### src/rtl/color_sensor_ctrl.sv
`default_nettype none
// +--------------------------------------------------------------------------+
// | color_sensor_ctrl: TCS3472 init + continuous RGBC read sequencer over a  |
// | generic single-byte I2C master.            Revision: 1.0                 |
// +--------------------------------------------------------------------------+
module color_sensor_ctrl #(
  parameter logic [6:0]  SLAVE_ADDR     = 7'h29,
  parameter logic [7:0]  ATIME_VAL      = 8'hD5,
  parameter int unsigned POWERUP_CYCLES = 125000,
  parameter int unsigned INTEG_CYCLES   = 5500000,
  parameter int unsigned TIMEOUT_CYCLES = 500000
) (
  input  logic        clk,
  input  logic        rst,
  input  logic        enable,
  output logic        i2c_start,
  output logic        i2c_rw,
  output logic [6:0]  i2c_addr,
  output logic [7:0]  i2c_reg_addr,
  output logic [7:0]  i2c_data_in,
  input  logic [7:0]  i2c_data_out,
  input  logic        i2c_done,
  output logic [15:0] clear,
  output logic [15:0] red,
  output logic [15:0] green,
  output logic [15:0] blue,
  output logic        data_valid,
  output logic        busy,
  output logic        timeout_err
);

  typedef enum logic [3:0] {
    S_IDLE       = 4'd0,
    S_PON_WR     = 4'd1,
    S_PON_WAIT   = 4'd2,
    S_AEN_WR     = 4'd3,
    S_ATIME_WR   = 4'd4,
    S_INTEG_WAIT = 4'd5,
    S_RD_XFER    = 4'd6,
    S_PUBLISH    = 4'd7
  } state_t;

  localparam logic [31:0] c_PWR_LOAD   = 32'(POWERUP_CYCLES - 1);
  localparam logic [31:0] c_INTEG_LOAD = 32'(INTEG_CYCLES - 1);
  localparam logic [31:0] c_TO_LAST    = 32'(TIMEOUT_CYCLES - 1);

  state_t      r_state;
  logic        r_done_d;
  logic [31:0] r_wait_cnt;
  logic [31:0] r_to_cnt;
  logic [2:0]  r_idx;
  logic [7:0]  r_shadow [8];

  logic        w_done_rise;
  logic        w_xfer_state;
  logic        w_rw;
  logic [7:0]  w_reg;
  logic [7:0]  w_data;

  assign i2c_addr     = SLAVE_ADDR;
  assign busy         = (r_state != S_IDLE);
  assign w_done_rise  = i2c_done & ~r_done_d;
  assign w_xfer_state = (r_state == S_PON_WR) || (r_state == S_AEN_WR) ||
                        (r_state == S_ATIME_WR) || (r_state == S_RD_XFER);

  always_comb begin
    w_rw   = 1'b0;
    w_reg  = 8'h80;
    w_data = 8'h01;
    case (r_state)
      S_AEN_WR:   w_data = 8'h03;
      S_ATIME_WR: begin
        w_reg  = 8'h81;
        w_data = ATIME_VAL;
      end
      S_RD_XFER:  begin
        w_rw   = 1'b1;
        w_reg  = 8'h94 + {5'd0, r_idx};
        w_data = 8'h00;
      end
      default: ;
    endcase
  end

  always_ff @(posedge clk or posedge rst) begin
    if (rst) begin
      r_state      <= S_IDLE;
      r_done_d     <= 1'b0;
      r_wait_cnt   <= '0;
      r_to_cnt     <= '0;
      r_idx        <= '0;
      i2c_start    <= 1'b0;
      i2c_rw       <= 1'b0;
      i2c_reg_addr <= '0;
      i2c_data_in  <= '0;
      clear        <= '0;
      red          <= '0;
      green        <= '0;
      blue         <= '0;
      data_valid   <= 1'b0;
      timeout_err  <= 1'b0;
      for (int i = 0; i < 8; i++) r_shadow[i] <= '0;
    end else begin
      r_done_d   <= i2c_done;
      data_valid <= 1'b0;
      if (w_xfer_state) begin
        if (!i2c_start) begin
          // Nothing in flight: a stale done must fall before the next issue.
          if (!enable) begin
            r_state <= S_IDLE;
          end else if (!i2c_done) begin
            i2c_start    <= 1'b1;
            i2c_rw       <= w_rw;
            i2c_reg_addr <= w_reg;
            i2c_data_in  <= w_data;
            r_to_cnt     <= '0;
          end
        end else if (w_done_rise) begin
          i2c_start <= 1'b0;
          if (r_state == S_RD_XFER) begin
            r_shadow[r_idx] <= i2c_data_out;
            r_idx           <= r_idx + 3'd1;
          end
          if (!enable) begin
            r_state <= S_IDLE;
          end else begin
            case (r_state)
              S_PON_WR: begin
                r_state    <= S_PON_WAIT;
                r_wait_cnt <= c_PWR_LOAD;
              end
              S_AEN_WR:   r_state <= S_ATIME_WR;
              S_ATIME_WR: begin
                r_state    <= S_INTEG_WAIT;
                r_wait_cnt <= c_INTEG_LOAD;
              end
              default: begin
                // Final byte goes straight to the outputs alongside the shadow.
                if (r_idx == 3'd7) begin
                  r_state     <= S_PUBLISH;
                  clear       <= {r_shadow[1], r_shadow[0]};
                  red         <= {r_shadow[3], r_shadow[2]};
                  green       <= {r_shadow[5], r_shadow[4]};
                  blue        <= {i2c_data_out, r_shadow[6]};
                  data_valid  <= 1'b1;
                  timeout_err <= 1'b0;
                end
              end
            endcase
          end
        end else if (r_to_cnt == c_TO_LAST) begin
          i2c_start   <= 1'b0;
          timeout_err <= 1'b1;
          r_state     <= enable ? S_PON_WR : S_IDLE;
        end else begin
          r_to_cnt <= r_to_cnt + 32'd1;
        end
      end else begin
        case (r_state)
          S_IDLE: if (enable) r_state <= S_PON_WR;
          S_PON_WAIT, S_INTEG_WAIT: begin
            if (r_wait_cnt == 32'd0) begin
              r_idx <= '0;
              if (!enable)                     r_state <= S_IDLE;
              else if (r_state == S_PON_WAIT)  r_state <= S_AEN_WR;
              else                             r_state <= S_RD_XFER;
            end else begin
              r_wait_cnt <= r_wait_cnt - 32'd1;
            end
          end
          S_PUBLISH: begin
            if (enable) begin
              r_state    <= S_INTEG_WAIT;
              r_wait_cnt <= c_INTEG_LOAD;
            end else begin
              r_state <= S_IDLE;
            end
          end
          default: r_state <= S_IDLE;
        endcase
      end
    end
  end

endmodule
`default_nettype wire

### config.mk
export PLATFORM = ihp-sg13g2
export DESIGN_NAME = color_sensor_ctrl
export DESIGN_NICKNAME = d
export VERILOG_FILES = /design/src/rtl/color_sensor_ctrl.sv
export SDC_FILE = /design/constraint.sdc
export NUM_CORES = 1
export LEC_CHECK = 0
export ABC_AREA = 1
export BUFFER_PORTS_ARGS = -buffer_cell sg13g2_buf_2
export CAP_MARGIN = 20
export CORE_UTILIZATION = 39
export CTS_CLUSTER_DIAMETER = 100
export DETAILED_ROUTE_END_ITERATION = 10
export HOLD_SLACK_MARGIN = 0.06
export RECOVER_POWER = 50
export SLEW_MARGIN = 20
export SYNTH_ARGS = -nofsm -noshare
export SYNTH_HDL_FRONTEND = slang
export SYNTH_SLANG_ARGS = --single-unit
### constraint.sdc
create_clock -name clk -period 5.4 [get_ports clk]
set_clock_uncertainty 0.15 [all_clocks]
set_input_delay 0.27 -clock clk [delete_from_list [all_inputs] [get_ports clk]]
set_output_delay 0.27 -clock clk [all_outputs]
set_load 0.01 [all_outputs]
After elaboration in Yosys (flattened, before gate mapping)
Index checks and enable logic that the tools add are counted.

storage, ports and cells
  register bits = 220
  input port bits = 12
  word-level logic and storage cells = 140

cells by class
  $add $sub $neg = 4
  order comparisons = 2
  equal/unequal tests = 27
  mux-type cells = 56
  bitwise operators = 6
  reduce and logical (&&, ||, !) cells = 22

operators with widths
  kind                   number
  $mux 32                11
  $pmux 32 s2            2
  $bwmux 64              1
  $mux 4                 9
  $add 32x1->32 const B  1
  $eq 32x19->1 const B   1
  $logic_not 32->1       1
  $sub 32x1->32 const B  1
  $mux 3                 9
  $demux 8 s3            1
  $pmux 4 s3             2
  $pmux 8 s3             1
  $mux 1                 18
  $ne 2x2->1 const B     9
  $eq 4x3->1 const B     4
  $pmux 8 s2             1
  $reduce_and 5->1       3
  $ne 3x3->1 const B     4
  $reduce_and 6->1       2
  $add 8x3->8 const A    1
  $eq 4x2->1 const B     2
  $mux 8                 1
  $reduce_and 4->1       2
  $reduce_bool 2->1      4
  20 further kinds       26

Logic depth before layout (Yosys ltp)
Gate-level depths: netlist of run 1.

  depth after elaboration = 7
  mapped depth = 18
  depth with buffers taken out = 16

Worst setup path before layout of run 1
Ideal clock, no wire load.

  kind = flip-flop to flip-flop
  start = reg r_wait_cnt[0]
  end = reg r_wait_cnt[1]
  data arrival time = 2159 ps
  data required time = 5132 ps
  path slack = 2973 ps
  cell stages (with the launch flop) = 17
  path through = dfrbpq_1 > nor2_2 > nand4_1 > nor3_2 > nand4_1 > nor3_2 > nand4_1 > nor3_2 > nand4_1 > nor3_2 > nand4_1 > nor2_2 > nor2b_2 > buf_8 > buf_16 > nand2_2 > nand2_2

on the way
  word-level cells in the longest chain between the ends = 4
  elaborated cells on any way between the ends = 7
  those cells by class = add/sub: 1; eq/ne: 1; mux: 3; reduce/logical: 2

RTL lines
  element                 line  source
  start, declared         49    logic [31:0] r_wait_cnt;
  start signal, assigned  130   r_wait_cnt <= c_PWR_LOAD;
  start signal, assigned  135   r_wait_cnt <= c_INTEG_LOAD;
  start signal, assigned  168   r_wait_cnt <= r_wait_cnt - 32'd1;
  $sub 32x1->32           168
  $mux 32                 162   if (r_wait_cnt == 32'd0) begin
  $pmux 32 s2             159   case (r_state)
  $mux 32                 106   if (w_xfer_state) begin

Parallel ways exist; a longest one is shown, timed or not. The select of a mux whose other input is x is not followed.
A chain may end at the register's enable or synchronous reset.

Final worst setup path of run 1
  start = reg r_wait_cnt[0]
  end = reg r_wait_cnt[13]

Same word-level chain as after synthesis.

==> metrics.txt, run 1 <==
Internal Dissipation between 0.003 and 0.004 W; total CTS buffers 31; type of origin of the critical path flop; Ys Warns 1; wire length of the first global-routing pass between 40 and 50 mm; Power Dens Cells roughly 220 nW/um^2; Gate power share a little over an eighth; most used cells in the layout excluding fill and tap cells sg13g2_dfrbpq_1, sg13g2_nand2_1, sg13g2_buf_1; count of cells resized by post-cts repair 0; category of the most critical setup path reg2reg; Tapcells 0; Max Fclk between 300 and 400 MHz; vias per inst 5.94; starting density of the core 39.8%; ratio of cells with drive above 1 in the final layout 10.4%; initial antenna violation count 0; family with the most delay on the worst path simple AND/OR/NAND/NOR gates; part of the cycle the worst path needs between 50 and 60%; max-cap violation count 0; Clock transition at path regs 0.03 ns; Tightest Pin Transition roughly 0.40 ns; switching component of the power approximately 0.00088 W; CP most frequent cell sg13g2_nand4_1; worst skew pair latency around 0.30 ns; drt wl/cell ~26 um; largest net degree at the start of global routing 9; die width between 200 and 250 um; Max clock buf depth 3; antenna viol nets, final 0; crit end category flop; post-CTS setup buffers 0; half-perimeter wire length after detailed placement around 22 mm; Routability Congestion around 0.45; detailed-router iteration count before antenna repair 4; count of nets after finishing 1127; worst max-slew margin expressed relative to the limit between 80% and 90%; leakage power figure between 1500 and 2000 nW; total number of placement rows between 50 and 60; global router's overall resource usage 6.52%; setup repair after global routing missed its margin no; CP bufs+invs 2; TritonCTS clock tree built; H-tree level count 2; Syn Std Cell Area around 17000 sq um; buffer cell driving the clock tree root sg13g2_buf_8; aggregate global routing overflow 0; result of the run finished, final reports clean; IO Count 104; count of pins over their slew limit 0; vias in the first global route between 7000 and 8000; DRC violation total after the first TritonRoute iteration 293; die outline area approximately 59000 sq um; total number of vias around 6600; Unique masters post-synth 32; final setup TNS 0 ns; peak supply drop 4.06 mV; tightest hold margin ~0.13 ns; average footprint of a synthesized cell 17.5 sq um; antenna diode count 0; WP data required 5.43 ns; core region area roughly 42000 sq um; number of clock sinks 203; register share of total power 56.1%; sequence of cells on the critical path nor2_2 > nand4_1 > nor3_2 > nand4_1 > nor3_2 > nand4_1 > nor3_2 > nand4_1 > nor3_2 > nand4_1 > nor2_2 > nor2b_2 > buf_1 > buf_1 > nand2_2 > nand2_2; largest stage delay on the critical path around 0.29 ns; leading cell type in the layout, fill and taps excluded sg13g2_dfrbpq_1; clock network fraction of design power 30.7%; leading register cell type out of synthesis sg13g2_dfrbpq_1; number of hold-slack violations in the final timing report 0; count of state elements after synthesis roughly 200; part of the Yosys area used for sequential elements between 50% and 60%; switching share of power a little over a fifth; data arrival time of the worst path around 3.2 ns; layout-stage area growth over the synthesis result 13.1%; Setup Slack @ Placement roughly 2.2 ns; class of the tightest hold or removal check reg2reg; pins over their fanout limit 0; final wirelength a little under 30 mm; Critical Path Slowest Stage Cell sg13g2_nand4_1; peak fanout along the critical path 8; min cycle time layout 3.13 ns; synthesized netlist cell count 960; input/output buffers 92; crit path setup slack, layout ~2.3 ns; final number of setup-violating endpoints 0; die span in y between 200 and 250 um; count of unresolved DRC violations after routing 0
-- logic make-up (layout without fill, tap and decap cells) --
family                 count (synthesis)  in the layout  synth area share (%)
AO/OA/AOI/OAI                        125            125                  6.79
other                                  2             11                0.0862
XOR/XNOR                               2              2                 0.172
multiplexers                          58             58                  6.25
AND/OR/NAND/NOR                      424            424                  21.5
buffers and inverters                146            293                  6.16
flip-flops                           203            203                  59.0
-- per-stage QoR --
step / total power, W / utilization, % / cells / instance area, sq um
final: 0.00416 / 45.0 / 1116 / 19000
after detailed placement: 0.00291 / 41.9 / 1081 / 17700
after global placement: 0.00290 / 41.9 / 1081 / 17700
after global routing: 0.00432 / 45.0 / 1116 / 19000
after CTS: 0.00419 / 45.3 / 1116 / 19200
after floorplan: 0.00283 / - / 969 / 16900
-- area by class of cell --
| type | count | area, sq um |
|---|---|---|
| timing repair buffer | 165 | 1220 |
| sequential | 203 | 9940 |
| multi-input combinational | 609 | 5850 |
| inverter | 94 | 513 |
| fill | 2507 | 23300 |
| clock buffer | 34 | 1430 |
| tie | 11 | 79.8 |
-- Yosys cell counts, types with 7 or more instances --
master	number	area, sq um
sg13g2_dfrbpq_1	203	9940
sg13g2_inv_1	93	506
sg13g2_a21oi_1	42	381
sg13g2_nand3_1	33	299
sg13g2_nor2_1	71	515
sg13g2_nand2_1	168	1220
sg13g2_nand2_2	62	675
sg13g2_buf_1	45	327
sg13g2_mux2_1	58	1050
sg13g2_nand2b_1	7	63.5
sg13g2_nor3_1	39	354
sg13g2_o21ai_1	80	726
sg13g2_nor4_1	8	87.1
sg13g2_nand4_1	13	142
-- state kept, by name, summed over array words and instances (netlist names), 6 cells and up --
| name | flops |
|---|---|
| green | 16 |
| blue | 16 |
| r_shadow | 56 |
| r_wait_cnt | 32 |
| r_to_cnt | 32 |
| red | 16 |
| i2c_reg_addr | 6 |
| clear | 16 |
-- worst paths after layout --
check,startpoint,end,slack [ns],cells past startpoint
max,r_wait_cnt[0]$_DFFE_PP0P_,r_wait_cnt[13]$_DFFE_PP0P_,2.27,16
min,i2c_reg_addr[7]$_DFFE_PP0P_,i2c_reg_addr[7]$_DFFE_PP0P_,0.13,1
max reg2reg,r_wait_cnt[0]$_DFFE_PP0P_,r_wait_cnt[13]$_DFFE_PP0P_,2.27,16
min reg2reg,i2c_reg_addr[7]$_DFFE_PP0P_,i2c_reg_addr[7]$_DFFE_PP0P_,0.13,1
max in group asynchronous,rst,r_to_cnt[18]$_DFFE_PP0P_,3.72,7
min in group asynchronous,rst,red[6]$_DFFE_PP0P_,0.19,2
-- power by group through the flow --
stage                     clock network, W  registers [W]  logic (W)
final                              0.00128        0.00233   0.000550
after global routing               0.00135        0.00234   0.000628
after CTS                          0.00129        0.00233   0.000565
after detailed placement                 0        0.00235   0.000562
after global placement                   0        0.00235   0.000552
after floorplan                          0        0.00234   0.000489
-- what timing repair did --
| item | 4_1_cts | 5_1_grt |
|---|---|---|
| setup endpoints to repair | 0 | 0 |
| hold endpoints to repair | 1 | 0 |
| hold buffers | 1 | 0 |
-- per-layer routing --
layer / vias up / wire (um) / global-route usage, % / share of wire [%]
Metal2: 3018 / 15300 / 15.7 / 53
Metal3: 46 / 13200 / 10.8 / 46
Metal1: 3568 / - / - / -
Metal4: 0 / 392 / 0.0741 / 1.4
Metal5: - / 0 / 0 / 0
(Power assumes the default switching activity.)
==> run 2: changes to the inputs <==
==> constraint.sdc (replaced) <==
create_clock -name clk -period 3 [get_ports clk]
set_clock_uncertainty 0.15 [all_clocks]
set_input_delay 0.15 -clock clk [delete_from_list [all_inputs] [get_ports clk]]
set_output_delay 0.15 -clock clk [all_outputs]
set_load 0.01 [all_outputs]
==> run 2 against run 1 <==
Cell area grew 0.71%. Wire length shrank 2.4%. Total power grew 79%. Cell count grew 1.6%. Critical path depth is the same. Clock-buffer cell count is the same. Clock power grew 77%. Largest power group unchanged.
==> metrics.txt, run 2 (synthesis results as in run 1) <==
global router's overall resource usage 6.34% (-0.18 points); die width 243 um (unchanged); total number of placement rows 54 (unchanged); wire length the detailed router placed on Metal2 14.9 mm (-2.9%); detailed-router iteration count before antenna repair 5 (+1); leakage power figure 1550 nW (-0.37%); routed wire length on Metal3 12.9 mm (-2.4%); total CTS buffers 31 (unchanged); largest net degree at the start of global routing 9 (unchanged); final wirelength 28.2 mm (-2.4%); Setup Slack @ Placement 0.317 ns (-1.93 ns); pins over their fanout limit 0 (unchanged); data arrival time of the worst path 2.71 ns (-0.45 ns); routed wire length on Metal4 477 um (+22%); DRC violation total after the first TritonRoute iteration 297 (+1.4%); area of placed instances 17800 sq um (+0.59%); Max clock buf depth 3 (unchanged); peak supply drop 17.5 mV (+330%); vias per inst 5.98 (+0.62%); max reg flops 56 (unchanged); setup repair after global routing missed its margin no; Max Fclk 374 MHz (+17%); final core occ 45.3% (+0.32 points); leading cell type in the layout, fill and taps excluded sg13g2_dfrbpq_1; total number of vias 6781 (+2.2%); post-CTS setup buffers 0 (unchanged); largest registers r_shadow x56, r_to_cnt x32, r_wait_cnt x32; Tapcells 0 (unchanged); type of origin of the critical path flop; max-cap violation count 0 (unchanged); cell area after layout 19200 sq um (+0.71%); top register by number of flip-flops r_shadow; count of nets after finishing 1144 (+1.5%); half-perimeter wire length after detailed placement 21.8 mm (-0.74%); count of cells resized by post-cts repair 0 (unchanged); worst max-slew margin expressed relative to the limit 87.0% (+2.8 points); final number of setup-violating endpoints 0 (unchanged); crit path setup slack, layout 0.324 ns (-1.95 ns); peak fanout along the critical path 8 (unchanged); WP data required 3.03 ns (-2.40 ns); part of the cycle the worst path needs 89.2% (+31 points); class of the tightest hold or removal check in2reg; number of clock sinks 203 (unchanged); worst skew pair latency 0.30 ns (about the same); count of pins over their slew limit 0 (unchanged); die outline area 59000 sq um (unchanged); TritonCTS clock tree built; vias in the first global route 7084 (+0.78%); die span in y 243 um (unchanged); Power Dens Cells 389 nW/um^2 (+78%); result of the run finished, final reports clean; wire length of the first global-routing pass 44.9 mm (-3.0%); antenna diode count 0 (unchanged); buffer cell driving the clock tree root sg13g2_buf_8; crit end category flop; Tightest Pin Transition 0.327 ns (-0.0712 ns); count of unresolved DRC violations after routing 0 (unchanged); antenna viol nets, final 0 (unchanged); Clock transition at path regs 0.03 ns (about the same); aggregate global routing overflow 0 (unchanged); final setup TNS 0 ns (unchanged); number of hold-slack violations in the final timing report 0 (unchanged); starting density of the core 39.8% (unchanged); IO Count 104 (unchanged); H-tree level count 2 (unchanged); initial antenna violation count 0 (unchanged); ratio of cells with drive above 1 in the final layout 10.3% (-0.077 points); category of the most critical setup path reg2reg; tightest hold margin 0.0796 ns (-0.0526 ns); drt wl/cell 24.9 um (-3.9%); layout-stage area growth over the synthesis result 13.9%; core region area 42300 sq um (unchanged); Routability Congestion 0.457 (+1.2%); input/output buffers 92 (unchanged); min cycle time layout 2.68 ns (-0.455 ns); most used cells in the layout excluding fill and tap cells sg13g2_dfrbpq_1, sg13g2_nand2_1, sg13g2_buf_1
[run 2: cell types whose count changed in the layout (fill, tap and decap cells not counted)]
| cell | previous run | this run |
|---|---|---|
| sg13g2_buf_8 | 5 | 6 |
| sg13g2_buf_1 | 154 | 168 |
| sg13g2_dlygate4sd3_1 | 1 | 4 |
| sg13g2_buf_16 | 29 | 28 |
| sg13g2_inv_2 | 1 | 2 |
[run 2: final cells by class]
type,instances,area [sq um]
Multi-Input combinational cell,609,5850
Inverter,94,513
Clock inverter,1,7.26
Timing Repair Buffer,182,1380
Clock buffer,34,1410
Sequential cell,203,9940
Fill cell,2481,23100
Tie cell,11,79.8
[run 2: power breakdown]
part / internal (W) / switching (W) / total [W]
registers: 0.00405 / 0.000148 / 0.00419
clock network: 0.00150 / 0.000776 / 0.00227
logic: 0.000342 / 0.000649 / 0.000992
[run 2: final timing paths]
kind	startpoint	endpoint	slack (ns)	cells past startpoint
worst min-delay path	i2c_data_out[6]	r_shadow[54]$_DFFE_PP0P_	0.08	3
worst max-delay path	r_wait_cnt[0]$_DFFE_PP0P_	r_wait_cnt[11]$_DFFE_PP0P_	0.32	16
min in group asynchronous	rst	red[2]$_DFFE_PP0P_	0.40	3
max in group asynchronous	rst	r_wait_cnt[8]$_DFFE_PP0P_	1.30	7
worst min register to register	i2c_reg_addr[7]$_DFFE_PP0P_	i2c_reg_addr[7]$_DFFE_PP0P_	0.13	1
worst max register to register	r_wait_cnt[0]$_DFFE_PP0P_	r_wait_cnt[11]$_DFFE_PP0P_	0.32	16
[run 2: what timing repair did]
| action | 4_1_cts | 5_1_grt |
|---|---|---|
| hold buffers | 4 | 0 |
| endpoints found under the hold margin | 6 | 0 |
| setup endpoints to repair | 0 | 0 |
[run 2: metal layers]
layer / global-route usage, % / vias to the layer above / part of all wire [%]
Metal1: - / 3607 / -
Metal2: 15.1 / 3092 / 53
Metal3: 10.6 / 82 / 46
Metal4: 0.0815 / 0 / 1.7
Metal5: 0 / - / 0
[run 2: stage by stage]
step / std cells / total power (W)
2_1_floorplan: 969 / 0.00507
3_3_place_gp: 1095 / 0.00522
3_5_place_dp: 1095 / 0.00523
4_1_cts: 1134 / 0.00751
5_1_grt: 1134 / 0.00774
6_report: 1134 / 0.00746
[run 2: critical path, cell delays in order, from the launching register on]
cell and delay [ns]:
sg13g2_dfrbpq_1 0.20, sg13g2_nor2_2 0.08, sg13g2_nand4_1 0.22, sg13g2_nor3_2 0.13, sg13g2_nand4_1 0.15, sg13g2_nor3_2 0.15, sg13g2_nand4_1 0.20, sg13g2_nor3_2 0.15
sg13g2_nand3_1 0.18, sg13g2_nor2b_1 0.12, sg13g2_nand3_1 0.18, sg13g2_nor3_2 0.12, sg13g2_nand3_1 0.12, sg13g2_nand2_2 0.09, sg13g2_buf_1 0.17, sg13g2_nand2_1 0.10
sg13g2_nand2_2 0.04
==> run 3: changes to the inputs <==
--- a/config.mk
+++ b/config.mk
@@ -8,11 +8,15 @@
 export ABC_AREA = 1
 export BUFFER_PORTS_ARGS = -buffer_cell sg13g2_buf_2
 export CAP_MARGIN = 20
+export CELL_PAD_IN_SITES_DETAIL_PLACEMENT = 0
+export CELL_PAD_IN_SITES_GLOBAL_PLACEMENT = 1
 export CORE_UTILIZATION = 39
 export CTS_CLUSTER_DIAMETER = 100
 export DETAILED_ROUTE_END_ITERATION = 10
 export HOLD_SLACK_MARGIN = 0.06
+export PLACE_DENSITY_LB_ADDON = 0.1
 export RECOVER_POWER = 50
+export SETUP_SLACK_MARGIN = 0.5
 export SLEW_MARGIN = 20
 export SYNTH_ARGS = -nofsm -noshare
 export SYNTH_HDL_FRONTEND = slang
==> constraint.sdc (replaced) <==
create_clock -name clk -period 3 [get_ports clk]
set_clock_uncertainty 0.15 [all_clocks]
set_input_delay 0.15 -clock clk [delete_from_list [all_inputs] [get_ports clk]]
set_output_delay 0.15 -clock clk [all_outputs]
set_load 0.005 [all_outputs]
==> run 3 against run 2 <==
Via count is 1.1% higher. Clock power barely moved. Setup slack better by 0.11 ns. Core utilization increased by 1.9 points. Critical path depth up 17. Die area did not move. Sequential power is essentially flat. Sequential cell count did not move. Largest power group unchanged. Highest routed layer unchanged.
==> metrics.txt, run 3 (synthesis results as in run 1) <==
worst skew pair latency 0.31 ns (about the same); crit end category flop; number of clock sinks 203 (unchanged); reg-to-reg setup timing slack 0.43 ns (+0.11 ns); top register by number of flip-flops r_shadow; r2r startpoint r_wait_cnt[3]$_DFFE_PP0P_; Tightest Pin Transition 0.453 ns (+0.126 ns); total number of vias 6856 (+1.1%); die width 243 um (unchanged); leakage power figure 1500 nW (-3.4%); cell count after placement 1091 (-0.37%); crit path from r_wait_cnt[3]$_DFFE_PP0P_; largest net degree at the start of global routing 9 (unchanged); Routability Congestion 0.485 (+6.2%); aggregate global routing overflow 0 (unchanged); Critical Path Slowest Stage Cell sg13g2_dfrbpq_2; die span in y 243 um (unchanged); fillers 2522 (+1.7%); vias per inst 5.80 (-3.0%); ratio of cells with drive above 1 in the final layout 15.3% (+5.0 points); number of hold-slack violations in the final timing report 0 (unchanged); initial antenna violation count 0 (unchanged); vias in the first global route 7199 (+1.6%); antenna viol nets, final 0 (unchanged); final number of setup-violating endpoints 0 (unchanged); max reg flops 56 (unchanged); count of pins over their slew limit 0 (unchanged); drt wl/cell 26.6 um (+6.6%); TritonCTS clock tree built; final setup TNS 0 ns (unchanged); setup repair after global routing missed its margin yes; type of origin of the critical path flop; part of the cycle the worst path needs 85.7% (-3.5 points); detailed-router iteration count before antenna repair 4 (-1); H-tree level count 2 (unchanged); total number of placement rows 54 (unchanged); Max Fclk 389 MHz (+4.1%); half-perimeter wire length after detailed placement 22.5 mm (+3.1%); category of the most critical setup path reg2reg; number of cell instances on the worst register-to-register path 33 (+17); class of the tightest hold or removal check in2reg; DRC violation total after the first TritonRoute iteration 287 (-3.4%); peak fanout along the critical path 3 (-5); final wirelength 31.4 mm (+11%); global router's overall resource usage 6.97% (+0.63 points); IO Count 104 (unchanged); wire length of the first global-routing pass 48.5 mm (+8.1%); layout-stage area growth over the synthesis result 18.7%; hold path depth 3 (unchanged); count of unresolved DRC violations after routing 0 (unchanged); input/output buffers 92 (unchanged); min cycle time layout 2.57 ns (-0.105 ns); Min-Delay Endpoint r_shadow[39]$_DFFE_PP0P_; leading cell type in the layout, fill and taps excluded sg13g2_dfrbpq_1; CP most frequent cell sg13g2_buf_1; starting density of the core 39.8% (unchanged); most used cells in the layout excluding fill and tap cells sg13g2_dfrbpq_1, sg13g2_buf_1, sg13g2_nand2_1; largest registers r_shadow x56, r_to_cnt x32, r_wait_cnt x32; worst max-slew margin expressed relative to the limit 81.9% (-5.0 points); final instance count without filler cells 1182 (+4.2%); peak supply drop 7.25 mV (-59%); area used by multi-input combinational logic 5990 sq um (+2.4%); count of nets after finishing 1193 (+4.3%); buffer cell driving the clock tree root sg13g2_buf_8; pins over their fanout limit 0 (unchanged); total CTS buffers 31 (unchanged); Clock transition at path regs 0.03 ns (about the same); result of the run finished, final reports clean; antenna diode count 0 (unchanged); Max clock buf depth 3 (unchanged); core region area 42300 sq um (unchanged); r2r endpoint r_wait_cnt[6]$_DFFE_PP0P_; largest stage delay on the critical path 0.19 ns (-0.03 ns); WP data required 3.05 ns (+0.02 ns); Power Dens Cells 395 nW/um^2 (+1.7%); max-cap violation count 0 (unchanged); data arrival time of the worst path 2.62 ns (-0.09 ns); die outline area 59000 sq um (unchanged); Tapcells 0 (unchanged); Register Area 9950 sq um (about the same); Worst Min Path Start i2c_data_out[7]
## run 3: worst max path at each step
stage,end,slack (ns),depth (start not counted)
global route,r_wait_cnt[6]$_DFFE_PP0P_,0.27,33
global placement,r_wait_cnt[27]$_DFFE_PP0P_,0.38,16
finish,r_wait_cnt[6]$_DFFE_PP0P_,0.43,33
detailed placement,r_wait_cnt[27]$_DFFE_PP0P_,0.27,16
floorplan,r_wait_cnt[1]$_DFFE_PP0P_,0.57,16
CTS,r_wait_cnt[26]$_DFFE_PP0P_,0.50,16
## run 3: metal layers
layer   wire, um  vias up  global-route usage, %
Metal1         -     3720                      -
Metal3     14900       41                   12.2
Metal5         0        -                      0
Metal4       208        0                      0
Metal2     16200     3095                   15.9
## run 3: final cells by class
type	count	area share [%]
Timing Repair Buffer	231	10.1
Clock buffer	34	7.17
Inverter	94	2.59
Sequential cell	203	49.8
Tie cell	11	0.399
Multi-Input combinational cell	609	29.9
## run 3: critical path, delay by kind of cell (launching register included)
kind	cells	cell delay, ns
AND/OR/NAND/NOR	6	0.36
buffers and inverters	27	1.73
flip-flops	1	0.19
## run 3: per-stage QoR
stage	utilization, %	power, W	hold slack (ns)	area (sq um)	setup WS, ns
global route	47.2	0.00822	0.0829	20000	0.273
global placement	42.2	0.00525	0.117	17800	0.376
floorplan	-	0.00506	0.0322	16900	0.573
CTS	46.2	0.00763	0.0656	19500	0.497
finish	47.2	0.00791	0.0762	20000	0.429
detailed placement	42.2	0.00525	0.114	17800	0.274
## run 3: power by group
group | internal, W | switching [W] | total, W
Sequential | 0.00405 | 0.000156 | 0.00421
Clock | 0.00152 | 0.000785 | 0.00230
Combinational | 0.000633 | 0.000763 | 0.00140
Total | 0.00620 | 0.00170 | 0.00791
## run 3: repair_timing
item | in CTS | in global routing
hold buffers | 3 | 0
gates cloned | 0 | 0
setup endpoints to repair | 32 | 45
resized for setup | 6 | 69
pin swaps | 4 | 24
setup buffers | 27 | 27
hold endpoints to repair | 3 | 0
